[config.mk]
export PLATFORM = ihp-sg13g2
export DESIGN_NAME = keypad_scanner
export DESIGN_NICKNAME = d
export VERILOG_FILES = /design/src/rtl/keypad_scanner.sv
export SDC_FILE = /design/constraint.sdc
export NUM_CORES = 1
export LEC_CHECK = 0
export BUFFER_PORTS_ARGS = -buffer_cell sg13g2_buf_2
export CAP_MARGIN = 20
export CELL_PAD_IN_SITES_DETAIL_PLACEMENT = 0
export CELL_PAD_IN_SITES_GLOBAL_PLACEMENT = 1
export CORE_MARGIN = 22
export CORE_UTILIZATION = 48
export CTS_CLUSTER_DIAMETER = 200
export DETAILED_ROUTE_END_ITERATION = 16
export HOLD_SLACK_MARGIN = 0.15
export PLACE_DENSITY = 0.83
export SLEW_MARGIN = 20
export SYNTH_ARGS = -nofsm -noshare
export SYNTH_HDL_FRONTEND = slang
export SYNTH_SLANG_ARGS = --single-unit
[constraint.sdc]
create_clock -name clk -period 1.7 [get_ports clk]
set_clock_uncertainty 0.1 [all_clocks]
set_input_delay 0.085 -clock clk [delete_from_list [all_inputs] [get_ports clk]]
set_output_delay 0.085 -clock clk [all_outputs]
set_load 0.05 [all_outputs]
[src/rtl/keypad_scanner.sv]
// -----------------------------------------------------------------------------
// keypad_scanner
//
// Scans a 4x4 matrix keypad. Drives one column at a time and looks at the
// synchronized row lines at the end of each column dwell. A detected key is
// debounced for press and release. Each accepted press gives a one-cycle
// pulse, updates the key code and shifts the code into a short history.
//
// Parameters
//   SCAN_DIV        clock cycles each column is driven while scanning (>= 2)
//   DEBOUNCE_CYCLES consecutive stable cycles to accept a press/release (>= 1)
//   HIST_DEPTH      number of accepted key codes kept in digits (>= 1)
//
// Ports
//   clk        in   1            single clock, rising edge
//   reset_n    in   1            synchronous reset, active low
//   rows       in   4            asynchronous keypad row lines, active high
//   cols       out  4            one-hot column drive, active high
//   key_valid  out  1            one-cycle pulse per accepted press
//   key_code   out  4            code of the most recent accepted key
//   digits     out  4*HIST_DEPTH key history, newest code in [3:0]
// -----------------------------------------------------------------------------
module keypad_scanner #(
  parameter int SCAN_DIV        = 1000,
  parameter int DEBOUNCE_CYCLES = 20000,
  parameter int HIST_DEPTH      = 2
) (
  input  logic                    clk,
  input  logic                    reset_n,
  input  logic [3:0]              rows,
  output logic [3:0]              cols,
  output logic                    key_valid,
  output logic [3:0]              key_code,
  output logic [4*HIST_DEPTH-1:0] digits
);

  localparam int CNT_MAX = (SCAN_DIV > DEBOUNCE_CYCLES) ? SCAN_DIV : DEBOUNCE_CYCLES;
  localparam int CNT_W   = $clog2(CNT_MAX + 1);
  localparam int DIG_W   = 4 * HIST_DEPTH;

  localparam logic [CNT_W-1:0] SCAN_LAST = CNT_W'(SCAN_DIV - 1);
  localparam logic [CNT_W-1:0] DB_LAST   = CNT_W'(DEBOUNCE_CYCLES - 1);
  localparam logic [CNT_W-1:0] CNT_SAT   = CNT_W'(CNT_MAX);
  localparam logic [CNT_W-1:0] CNT_ZERO  = CNT_W'(0);

  typedef enum logic [1:0] {
    SCAN       = 2'd0,
    PRESS_DB   = 2'd1,
    HELD       = 2'd2,
    RELEASE_DB = 2'd3
  } state_t;

  // Key code for a (row, column index) position of the matrix.
  function automatic logic [3:0] key_map(input logic [1:0] r, input logic [1:0] c);
    logic [3:0] code;
    case ({r, c})
      4'h0:    code = 4'h1;
      4'h1:    code = 4'h2;
      4'h2:    code = 4'h3;
      4'h3:    code = 4'hA;
      4'h4:    code = 4'h4;
      4'h5:    code = 4'h5;
      4'h6:    code = 4'h6;
      4'h7:    code = 4'hB;
      4'h8:    code = 4'h7;
      4'h9:    code = 4'h8;
      4'hA:    code = 4'h9;
      4'hB:    code = 4'hC;
      4'hC:    code = 4'hE;
      4'hD:    code = 4'h0;
      4'hE:    code = 4'hF;
      4'hF:    code = 4'hD;
      default: code = 4'h0;
    endcase
    return code;
  endfunction

  // Index of the lowest set row bit (row 0 wins when several keys share a column).
  function automatic logic [1:0] lowest_row(input logic [3:0] r);
    logic [1:0] idx;
    if (r[0]) begin
      idx = 2'd0;
    end else if (r[1]) begin
      idx = 2'd1;
    end else if (r[2]) begin
      idx = 2'd2;
    end else begin
      idx = 2'd3;
    end
    return idx;
  endfunction

  // Column index of the one-hot column drive.
  function automatic logic [1:0] col_index(input logic [3:0] c);
    logic [1:0] idx;
    case (c)
      4'b0001: idx = 2'd0;
      4'b0010: idx = 2'd1;
      4'b0100: idx = 2'd2;
      4'b1000: idx = 2'd3;
      default: idx = 2'd0;
    endcase
    return idx;
  endfunction

  // Next column; an illegal drive pattern recovers to column 0.
  function automatic logic [3:0] next_col(input logic [3:0] c);
    logic [3:0] n;
    case (c)
      4'b0001: n = 4'b0010;
      4'b0010: n = 4'b0100;
      4'b0100: n = 4'b1000;
      4'b1000: n = 4'b0001;
      default: n = 4'b0001;
    endcase
    return n;
  endfunction

  // Saturating counter increment; the counter never wraps.
  function automatic logic [CNT_W-1:0] sat_inc(input logic [CNT_W-1:0] v);
    return (v >= CNT_SAT) ? v : v + CNT_W'(1);
  endfunction

  logic [3:0]       rows_meta_r;
  logic [3:0]       rs_r;
  state_t           state_r,     state_s;
  logic [CNT_W-1:0] cnt_r,       cnt_s;
  logic [3:0]       cols_r,      cols_s;
  logic [1:0]       row_idx_r,   row_idx_s;
  logic             key_valid_r, key_valid_s;
  logic [3:0]       key_code_r,  key_code_s;
  logic [DIG_W-1:0] digits_r,    digits_s;
  logic             row_bit_s;
  logic [3:0]       new_code_s;

  // Level of the latched row, and the code of the latched key at the frozen column.
  assign row_bit_s  = rs_r[row_idx_r];
  assign new_code_s = key_map(row_idx_r, col_index(cols_r));

  // Two-flop synchronizer for the asynchronous row lines.
  always_ff @(posedge clk) begin
    if (!reset_n) begin
      rows_meta_r <= 4'b0000;
      rs_r        <= 4'b0000;
    end else begin
      rows_meta_r <= rows;
      rs_r        <= rows_meta_r;
    end
  end

  // FSM and datapath registers.
  always_ff @(posedge clk) begin
    if (!reset_n) begin
      state_r     <= SCAN;
      cnt_r       <= CNT_ZERO;
      cols_r      <= 4'b0001;
      row_idx_r   <= 2'd0;
      key_valid_r <= 1'b0;
      key_code_r  <= 4'h0;
      digits_r    <= {DIG_W{1'b0}};
    end else begin
      state_r     <= state_s;
      cnt_r       <= cnt_s;
      cols_r      <= cols_s;
      row_idx_r   <= row_idx_s;
      key_valid_r <= key_valid_s;
      key_code_r  <= key_code_s;
      digits_r    <= digits_s;
    end
  end

  // Next-state and next-output logic.
  always_comb begin
    state_s     = state_r;
    cnt_s       = cnt_r;
    cols_s      = cols_r;
    row_idx_s   = row_idx_r;
    key_valid_s = 1'b0;
    key_code_s  = key_code_r;
    digits_s    = digits_r;
    case (state_r)
      SCAN: begin
        // Rows are only looked at on the last cycle of a column dwell.
        if (cnt_r >= SCAN_LAST) begin
          cnt_s = CNT_ZERO;
          if (rs_r != 4'b0000) begin
            row_idx_s = lowest_row(rs_r);
            state_s   = PRESS_DB;
          end else begin
            cols_s = next_col(cols_r);
          end
        end else begin
          cnt_s = sat_inc(cnt_r);
        end
      end
      PRESS_DB: begin
        if (row_bit_s) begin
          cnt_s = sat_inc(cnt_r);
          // The counter reaches DEBOUNCE_CYCLES on this cycle: accept.
          if (cnt_r >= DB_LAST) begin
            state_s     = HELD;
            key_valid_s = 1'b1;
            key_code_s  = new_code_s;
            // Keep the low DIG_W bits: shifts history up, oldest nibble drops out.
            digits_s    = DIG_W'({digits_r, new_code_s});
          end else begin
            state_s = PRESS_DB;
          end
        end else begin
          state_s = SCAN;
          cnt_s   = CNT_ZERO;
          cols_s  = next_col(cols_r);
        end
      end
      HELD: begin
        // Other rows are deliberately ignored here; only the latched row matters.
        if (!row_bit_s) begin
          state_s = RELEASE_DB;
          cnt_s   = CNT_ZERO;
        end else begin
          state_s = HELD;
        end
      end
      RELEASE_DB: begin
        if (!row_bit_s) begin
          if (cnt_r >= DB_LAST) begin
            state_s = SCAN;
            cnt_s   = CNT_ZERO;
            cols_s  = next_col(cols_r);
          end else begin
            cnt_s = sat_inc(cnt_r);
          end
        end else begin
          state_s = HELD;
          cnt_s   = CNT_ZERO;
        end
      end
      default: begin
        state_s = SCAN;
        cnt_s   = CNT_ZERO;
        cols_s  = 4'b0001;
      end
    endcase
  end

  assign cols      = cols_r;
  assign key_valid = key_valid_r;
  assign key_code  = key_code_r;
  assign digits    = digits_r;

endmodule

==> flow_metrics.env, run 1 <==
export IMPL_p_leak_nw=244
export IMPL_start_kind="register"
export IMPL_insertedDiodeCount=0
export IMPL_area_growth_pct=15.5
export IMPL_max_slew_margin_pct=89.7
export IMPL_worst_path_max_fanout=6
export IMPL_dieArea_um2=19100
export IMPL_mostFrequentLayoutCells="dfrbpq_1 (40), tiehi (40), and2_1 (34), o21ai_1 (24), buf_2 (23)"
export IMPL_drive_above_1_share_pct=11.1
export IMPL_cts_htree_levels=3
export IMPL_finalMaxSlewViolations=0
export IMPL_root_buffer="buf_4"
export IMPL_period_needed_ps=1570
export IMPL_grt_total_usage_pct=4.80
export IMPL_die_x_um=138
export IMPL_finalSetupViolCount=0
export IMPL_powerDensity_nw_per_um2=351
export IMPL_dpl_instance_area_um2=4730
export IMPL_finalHoldViolations=0
export IMPL_ys_warn_count=1
export IMPL_drt_iter0_drc=102
export IMPL_grt_pass1_vias=1846
export IMPL_cts_inserted_buffers=9
export IMPL_maxCapViolations=0
export IMPL_insertion_delay_ps=220
export IMPL_routed_via_density=5.46
export IMPL_endpoint_kind="register"
export IMPL_critical_path_slowest_cell="dfrbpq_1"
export IMPL_cts_setup_buffers=0
export IMPL_via_count=1867
export IMPL_dieHeight_um=138
export IMPL_drc=0
export IMPL_yosys_cell_types_count=33
export IMPL_required_ps=1710
export IMPL_antenna_found_initial=0
export IMPL_utilization_pct=57.9
export IMPL_clk_pin_slew_ps=40
export IMPL_drt_wirelength_per_cell_um=18.6
export IMPL_gp_congestion=0.506
export IMPL_overflow=0
export IMPL_dr_pass1_iters=4
export IMPL_tritoncts="built"
export IMPL_synthesis_area_um2=4270
export IMPL_min_path_type="register to register"
export IMPL_cts_buffer_depth=2
export IMPL_seq_area_frac_synth_pct=45.8
export IMPL_final_area_um2=4940
export IMPL_ir_worst_vdd_mv=3.05
export IMPL_worst_pin_slew_ps=260
export IMPL_finalCritPeriodShare_pct=92.3
export IMPL_io_pins=23
export IMPL_grt_max_degree=9
export IMPL_status="finished clean"
export IMPL_critical_path_class="register to register"
export IMPL_initial_utilization_pct=50.1
export IMPL_grt_pass1_wl_um=10600
export IMPL_synth_seq_cells=40
export IMPL_row_count=24
export IMPL_max_freq_ghz=0.638
export IMPL_rsz0062_at_grt="false"
export IMPL_dp_hpwl_um=4950
export IMPL_power_mw=1.73
export IMPL_tns_ps=0
export IMPL_final_nets=350
export IMPL_antenna_left=0
export IMPL_drv_fanout=0
export IMPL_cp_cell_sequence="and3_2 > nand3_1 > a221oi_1 > and2_1 > buf_2 > mux2_1 > and2_1"
export IMPL_port_buffers=22
export IMPL_coreArea_um2=8530
export IMPL_cp_data_arrival_time_ps=1580
export IMPL_cpPeakStageDelay_ps=230
export IMPL_path_common_cell="and2_1"
export IMPL_cts_num_sinks=40
export IMPL_syn_avg_cell_area_um2=16.1
export IMPL_synthCells=266
export IMPL_tapCellCount=0
export IMPL_routed_wl_um=6370
## final cells by class
cell class | count | area [um^2]
Clock buffer | 9 | 131
Timing Repair Buffer | 44 | 406
Multi-Input combinational cell | 200 | 2100
Fill cell | 480 | 3600
Inverter | 9 | 50.8
Tie cell | 40 | 290
Sequential cell | 40 | 1960
## per-stage QoR
| stage | std cells | hold WS [ps] | worst slack (ps) |
|---|---|---|---|
| after floorplan | 305 | 76.3 | 226 |
| after global placement | 328 | 140 | 123 |
| after detailed placement | 328 | 141 | 121 |
| after CTS | 342 | 160 | 106 |
| after global routing | 342 | 165 | 25.5 |
| final | 342 | 163 | 132 |
## final timing paths
check / to / slack [ps] / start / cells after the start
max: digits[7]$_SDFFE_PN0P_ / 130 / cnt_r[0]$_SDFFE_PN0P_ / 7
min: rs_r[2]$_SDFF_PN0_ / 160 / rows_meta_r[2]$_SDFF_PN0_ / 1
min reg2reg: rs_r[2]$_SDFF_PN0_ / 160 / rows_meta_r[2]$_SDFF_PN0_ / 1
max reg2reg: digits[7]$_SDFFE_PN0P_ / 130 / cnt_r[0]$_SDFFE_PN0P_ / 7
## kinds of logic (layout without fill, tap and decap cells)
| logic type | count (synthesis) | after routing | share of synthesized area (%) |
|---|---|---|---|
| other | 1 | 40 | 0.170 |
| xor gates and xnor gates | 6 | 6 | 2.04 |
| and+or+nand+nor | 124 | 124 | 27.0 |
| muxes | 16 | 16 | 7.34 |
| DFF | 40 | 40 | 45.8 |
| AOI/OAI and AO/OA | 54 | 54 | 12.7 |
| buffers and inverters | 25 | 62 | 4.84 |
## state kept, by name (all words and copies together) (netlist names), 2 cells and up
register and flops:
digits 5, state_r 2, cols 4, rows_meta_r 4
key_code 3, cnt_r 15, rs_r 4, row_idx_r 2
## repair_timing
action,4_1_cts,5_1_grt
hold buffers,5,0
hold endpoints to repair,16,0
resized for setup,0,0
## metal layers
metal,vias up,global-route usage [%],wire length [um]
Metal1,1064,-,-
Metal2,776,11.8,3240
Metal3,27,7.91,3000
Metal4,0,0,131
Metal5,-,0,0
## cell usage after synthesis
| cell type | n | area (um^2) |
|---|---|---|
| a21o_1 | 11 | 140 |
| a21oi_1 | 15 | 136 |
| a221oi_1 | 2 | 29.0 |
| a22oi_1 | 2 | 21.7 |
| and2_1 | 34 | 308 |
| and3_1 | 5 | 63.5 |
| and3_2 | 1 | 12.7 |
| and4_1 | 2 | 29.0 |
| buf_1 | 10 | 72.6 |
| buf_2 | 4 | 36.3 |
| buf_8 | 2 | 47.2 |
| dfrbpq_1 | 40 | 1960 |
| inv_1 | 8 | 43.5 |
| inv_2 | 1 | 7.26 |
| mux2_1 | 13 | 236 |
| mux2_2 | 2 | 39.9 |
| mux4_1 | 1 | 38.1 |
| nand2_1 | 15 | 109 |
| nand2b_1 | 11 | 99.8 |
| nand2b_2 | 1 | 14.5 |
| nand3_1 | 10 | 90.7 |
| nand3b_1 | 4 | 50.8 |
| nand4_1 | 7 | 76.2 |
| nor2_1 | 16 | 116 |
| nor2b_1 | 6 | 54.4 |
| nor3_1 | 5 | 45.4 |
| nor4_1 | 2 | 21.8 |
| nor4_2 | 1 | 21.8 |
| o21ai_1 | 24 | 218 |
| or2_1 | 3 | 27.2 |
| or4_1 | 1 | 14.5 |
| tiehi | 1 | 7.26 |
| xor2_1 | 6 | 87.1 |
## critical path: cells and delay by family (launching register included)
family                 cells  cell delay [ps]
and+or+nand+nor            4              570
DFF                        1              230
AOI/OAI and AO/OA          1              230
muxes                      1              170
buffers and inverters      1              150
## power by group
| group | switching, mW | internal, mW | total, mW |
|---|---|---|---|
| clock | 0.200 | 0.194 | 0.395 |
| sequential | 0.00541 | 1.28 | 1.29 |
| combinational | 0.0269 | 0.0239 | 0.0508 |
| total | 0.233 | 1.50 | 1.73 |
Power figures use the tool's default switching activity.
==> run 2: changes to the inputs <==
--- a/config.mk
+++ b/config.mk
@@ -14,7 +14,7 @@
 export CTS_CLUSTER_DIAMETER = 200
 export DETAILED_ROUTE_END_ITERATION = 16
 export HOLD_SLACK_MARGIN = 0.15
-export PLACE_DENSITY = 0.83
+export PLACE_DENSITY = 0.85
 export SLEW_MARGIN = 20
 export SYNTH_ARGS = -nofsm -noshare
 export SYNTH_HDL_FRONTEND = slang
==> run 2 against run 1 <==
Effect of this change:
- register-to-register slack hardly changed
- sequential power is essentially flat
- highest routed layer unchanged
- sequential share of layout area fell by 0.058 points
- worst setup slack better by 13 ps
- non-clock buffer count rose by 1
- critical path type unchanged
- combinational power is essentially flat
- hold slack worse by 1.3 ps
- clock-buffer cell count unchanged
==> flow_metrics.env, run 2 (synthesis gave the netlist of run 1 again) <==
export IMPL_status="finished clean"
export IMPL_worst_path_max_fanout=7
export IMPL_finalCritPeriodShare_pct=91.5
export IMPL_initial_utilization_pct=50.1
export IMPL_overflow=0
export IMPL_via_count=1909
export IMPL_max_slew_margin_pct=90.7
export IMPL_drc=0
export IMPL_final_nets=351
export IMPL_drt_iter0_drc=80
export IMPL_drive_above_1_share_pct=11.1
export IMPL_tns_ps=0
export IMPL_reg2regPathDepth=7
export IMPL_max_freq_ghz=0.643
export IMPL_dr_wl_metal4_um=115
export IMPL_dieArea_um2=19100
export IMPL_powerDensity_nw_per_um2=352
export IMPL_insertedDiodeCount=0
export IMPL_largest_reg_flops=15
export IMPL_finalHoldViolations=0
export IMPL_antenna_found_initial=0
export IMPL_cts_htree_levels=3
export IMPL_die_x_um=138
export IMPL_tritoncts="built"
export IMPL_clk_pin_slew_ps=50
export IMPL_dr_pass1_iters=4
export IMPL_min_path_type="register to register"
export IMPL_cp_data_arrival_time_ps=1570
export IMPL_dieHeight_um=138
export IMPL_metal2Wirelength_um=3540
export IMPL_finalSetupViolCount=0
export IMPL_drv_fanout=0
export IMPL_insertion_delay_ps=230
export IMPL_required_ps=1710
export IMPL_worst_pin_slew_ps=233
export IMPL_drt_wirelength_per_cell_um=19.8
export IMPL_critical_path_class="register to register"
export IMPL_final_area_um2=4950
export IMPL_wl_metal3_um=3140
export IMPL_port_buffers=22
export IMPL_tapCellCount=0
export IMPL_n_fill_cell=501
export IMPL_cts_buffer_depth=2
export IMPL_period_needed_ps=1560
export IMPL_maxCapViolations=0
export IMPL_gp_congestion=0.501
export IMPL_power_mw=1.74
export IMPL_area_growth_pct=15.7
export IMPL_endpoint_kind="register"
export IMPL_cts_num_sinks=40
export IMPL_dpl_instance_area_um2=4730
export IMPL_mostFrequentLayoutCells="dfrbpq_1 (40), tiehi (40), and2_1 (34), o21ai_1 (24), buf_2 (23)"
export IMPL_ir_worst_vdd_mv=3.94
export IMPL_holdPathStages=1
export IMPL_path_common_cell="and2_1"
export IMPL_finalMaxSlewViolations=0
export IMPL_routed_via_density=5.57
export IMPL_cts_resized=0
export IMPL_antenna_left=0
export IMPL_start_kind="register"
export IMPL_dp_hpwl_um=5110
export IMPL_p_leak_nw=240
export IMPL_io_pins=23
export IMPL_cpPeakStageDelay_ps=230
export IMPL_cts_inserted_buffers=9
export IMPL_cp_cell_sequence="and3_2 > nand3_1 > a221oi_1 > and2_1 > buf_2 > mux2_1 > and2_1"
export IMPL_critical_path_slowest_cell="dfrbpq_1"
export IMPL_grt_max_degree=9
export IMPL_grt_pass1_wl_um=10800
export IMPL_rsz0062_at_grt="false"
export IMPL_coreArea_um2=8530
export IMPL_root_buffer="buf_4"
export IMPL_hold_slack_ps=161
export IMPL_row_count=24
export IMPL_utilization_pct=58.0
export IMPL_routed_wl_um=6800
export IMPL_top_register="cnt_r"
export IMPL_grt_pass1_vias=1876
export IMPL_grt_total_usage_pct=4.97
[run 2: changes by cell type in the layout (fill, tap and decap cells not counted), sizes merged]
cell  before  now
buf       48   49
[run 2: through the flow]
| step | cells | setup WS (ps) |
|---|---|---|
| detailed placement | 328 | 153 |
| CTS | 342 | 128 |
| global placement | 328 | 169 |
| global route | 343 | 22.0 |
| floorplan | 305 | 226 |
| finish | 343 | 144 |
[run 2: layout make-up]
class                           count  area, um^2  share of cell area, %
Clock buffer                        9         131                   2.64
Multi-Input combinational cell    200        2100                   42.5
Inverter                            9        50.8                   1.03
Tie cell                           40         290                   5.87
Timing Repair Buffer               45         414                   8.36
Sequential cell                    40        1960                   39.6
[run 2: worst paths after layout]
check	endpoint	slack, ps	startpoint
setup / recovery	digits[5]$_SDFFE_PN0P_	140	cnt_r[0]$_SDFFE_PN0P_
hold / removal	rs_r[2]$_SDFF_PN0_	160	rows_meta_r[2]$_SDFF_PN0_
setup reg to reg	digits[5]$_SDFFE_PN0P_	140	cnt_r[0]$_SDFFE_PN0P_
hold reg to reg	rs_r[2]$_SDFF_PN0_	160	rows_meta_r[2]$_SDFF_PN0_
[run 2: per-layer routing]
metal,GRT usage [%],share of wire (%),up-vias
Metal1,-,-,1065
Metal2,11.9,52,818
Metal3,8.35,46,26
Metal4,0,1.7,0
Metal5,0,0,-
[run 2: where the power goes]
group / total [mW] / switching (mW) / internal, mW
Sequential: 1.29 / 0.00541 / 1.28
Clock: 0.403 / 0.208 / 0.194
Combinational: 0.0510 / 0.0274 / 0.0236
[run 2: worst max-delay path, delay by kind of cell, from the launching register on]
family	cells	cell delay [ps]
AOI/OAI and AO/OA	1	230
buffers and inverters	1	150
DFF	1	230
muxes	1	180
and+or+nand+nor	4	550
[run 2: repair_timing]
item,CTS,global route
endpoints found under the hold margin,14,0
setup endpoints to repair,0,6
setup buffers,0,1
hold buffers,5,0
==> run 3: changes to the inputs <==
--- a/config.mk
+++ b/config.mk
@@ -14,6 +14,7 @@
 export CTS_CLUSTER_DIAMETER = 200
 export DETAILED_ROUTE_END_ITERATION = 16
 export HOLD_SLACK_MARGIN = 0.15
+export MAX_ROUTING_LAYER = Metal4
 export PLACE_DENSITY = 0.85
 export SLEW_MARGIN = 20
 export SYNTH_ARGS = -nofsm -noshare
==> run 3 against run 2 <==
Effect of this change:
- cell area is essentially flat
- register-to-register slack hardly changed
- combinational power about the same
- sequential power about the same
- routed wire length shrank 0.94%
- non-clock buffer count unchanged
- clock-buffer cell count unchanged
==> flow_metrics.env, run 3 (synthesis gave the netlist of run 1 again) <==
export IMPL_status="finished clean"
export IMPL_powerDensity_nw_per_um2=351
export IMPL_port_buffers=22
export IMPL_start_kind="register"
export IMPL_grt_pass1_wl_um=10800
export IMPL_p_int_mw=1.50
export IMPL_rsz0062_at_grt="false"
export IMPL_worst_path_max_fanout=7
export IMPL_worst_pin_slew_ps=233
export IMPL_clk_pin_slew_ps=50
export IMPL_routed_wl_um=6730
export IMPL_die_x_um=138
export IMPL_holdPathStages=1
export IMPL_grt_total_usage_pct=6.90
export IMPL_hold_slack_ps=161
export IMPL_finalHoldViolations=0
export IMPL_routed_via_density=5.53
export IMPL_hold_end="rs_r[2]$_SDFF_PN0_"
export IMPL_maxCapViolations=0
export IMPL_via_count=1897
export IMPL_pwr_share_seq_pct=74.1
export IMPL_utilization_pct=58.0
export IMPL_metal2Wirelength_um=3530
export IMPL_row_count=24
export IMPL_cts_inserted_buffers=9
export IMPL_cp_data_arrival_time_ps=1570
export IMPL_max_freq_ghz=0.641
export IMPL_drv_fanout=0
export IMPL_finalCritPeriodShare_pct=91.8
export IMPL_p_leak_nw=240
export IMPL_top_register="cnt_r"
export IMPL_area_growth_pct=15.7
export IMPL_insertedDiodeCount=0
export IMPL_drt_iter0_drc=73
export IMPL_tns_ps=0
export IMPL_tritoncts="built"
export IMPL_max_slew_margin_pct=90.7
export IMPL_drive_above_1_share_pct=11.4
export IMPL_antenna_left=0
export IMPL_reg2regPathDepth=8
export IMPL_min_path_type="register to register"
export IMPL_final_nets=351
export IMPL_cts_num_sinks=40
export IMPL_root_buffer="buf_4"
export IMPL_wl_metal3_um=3090
export IMPL_dieHeight_um=138
export IMPL_r2r_start="cnt_r[0]$_SDFFE_PN0P_"
export IMPL_endpoint_kind="register"
export IMPL_regToRegSetupSlack_ps=140
export IMPL_insertion_delay_ps=230
export IMPL_dieArea_um2=19100
export IMPL_cts_htree_levels=3
export IMPL_drt_wirelength_per_cell_um=19.6
export IMPL_mostFrequentLayoutCells="dfrbpq_1 (40), tiehi (40), and2_1 (34), o21ai_1 (24), buf_2 (24)"
export IMPL_switchingPower_mw=0.238
export IMPL_finalSetupViolCount=0
export IMPL_critical_path_class="register to register"
export IMPL_sw_frac_of_total_pct=13.7
export IMPL_regToRegEndpoint="digits[5]$_SDFFE_PN0P_"
export IMPL_drc=0
export IMPL_overflow=0
export IMPL_finalMaxSlewViolations=0
export IMPL_clock_power_share_pct=23.0
export IMPL_initial_utilization_pct=50.1
export IMPL_holdCritStartpoint="rows_meta_r[2]$_SDFF_PN0_"
export IMPL_io_pins=23
export IMPL_antenna_found_initial=0
export IMPL_coreArea_um2=8530
export IMPL_dr_pass1_iters=4
export IMPL_tapCellCount=0
export IMPL_largest_reg_flops=15
export IMPL_ir_worst_vdd_mv=3.92
export IMPL_required_ps=1710
export IMPL_cts_buffer_depth=2
export IMPL_grt_max_degree=9
export IMPL_dp_hpwl_um=5110
export IMPL_comb_power_share_pct=2.9
export IMPL_dr_wl_metal4_um=112
export IMPL_period_needed_ps=1560
export IMPL_grt_pass1_vias=1888
export IMPL_gp_congestion=0.618
## run 3: per-layer routing
layer / global-route usage, % / vias up / share of wire (%)
Metal1: - / 1066 / -
Metal2: 11.8 / 806 / 52
Metal3: 8.39 / 25 / 46
Metal4: 0 / 0 / 1.7
Metal5: - / - / 0
## run 3: through the flow
step / setup WS, ps / cell area, um^2 / power, mW / cells
after detailed placement: 153 / 4730 / 1.34 / 328
final: 140 / 4950 / 1.74 / 343
after global placement: 169 / 4730 / 1.34 / 328
after global routing: 24.8 / 4950 / 1.80 / 343
after floorplan: 226 / 4560 / 1.33 / 305
after CTS: 128 / 4940 / 1.76 / 342
## run 3: power by group through the flow
stage,Sequential [mW],Combinational [mW],Clock (mW)
2_1_floorplan,1.30,0.0333,0
3_3_place_gp,1.30,0.0419,0
3_5_place_dp,1.30,0.0426,0
4_1_cts,1.28,0.0497,0.424
5_1_grt,1.29,0.0572,0.457
6_report,1.29,0.0509,0.399
## run 3: worst max-delay path by stage
stage	start	endpoint	slack [ps]	cells after the start
floorplan	row_idx_r[0]$_SDFFE_PN0P_	cols[0]$_SDFFE_PN1P_	230	7
global placement	cnt_r[0]$_SDFFE_PN0P_	digits[4]$_SDFFE_PN0P_	170	7
global route	cnt_r[0]$_SDFFE_PN0P_	cnt_r[5]$_SDFFE_PN0P_	20	9
detailed placement	cnt_r[0]$_SDFFE_PN0P_	digits[5]$_SDFFE_PN0P_	150	7
finish	cnt_r[0]$_SDFFE_PN0P_	digits[5]$_SDFFE_PN0P_	140	8
CTS	cnt_r[0]$_SDFFE_PN0P_	digits[5]$_SDFFE_PN0P_	130	7
## run 3: critical path: stages, from the launching register on
cell and delay [ps]:
dfrbpq_1 230, and3_2 180, nand3_1 100, a221oi_1 160
buf_2 120, and2_1 140, buf_2 150, mux2_1 180
and2_1 80
## run 3: area by class of cell
class	count	area, um^2
clock buffers	9	131
flip-flops and latches	40	1960
fillers	499	3590
inverters	9	50.8
multi-input cells	200	2100
repair buffers	45	415
tie cells	40	290
## run 3: what timing repair did
action / CTS / global route
endpoints found under the setup margin: 0 / 6
hold buffers: 5 / 0
gates resized for setup: 0 / 0
setup buffers: 0 / 1
endpoints found under the hold margin: 14 / 0
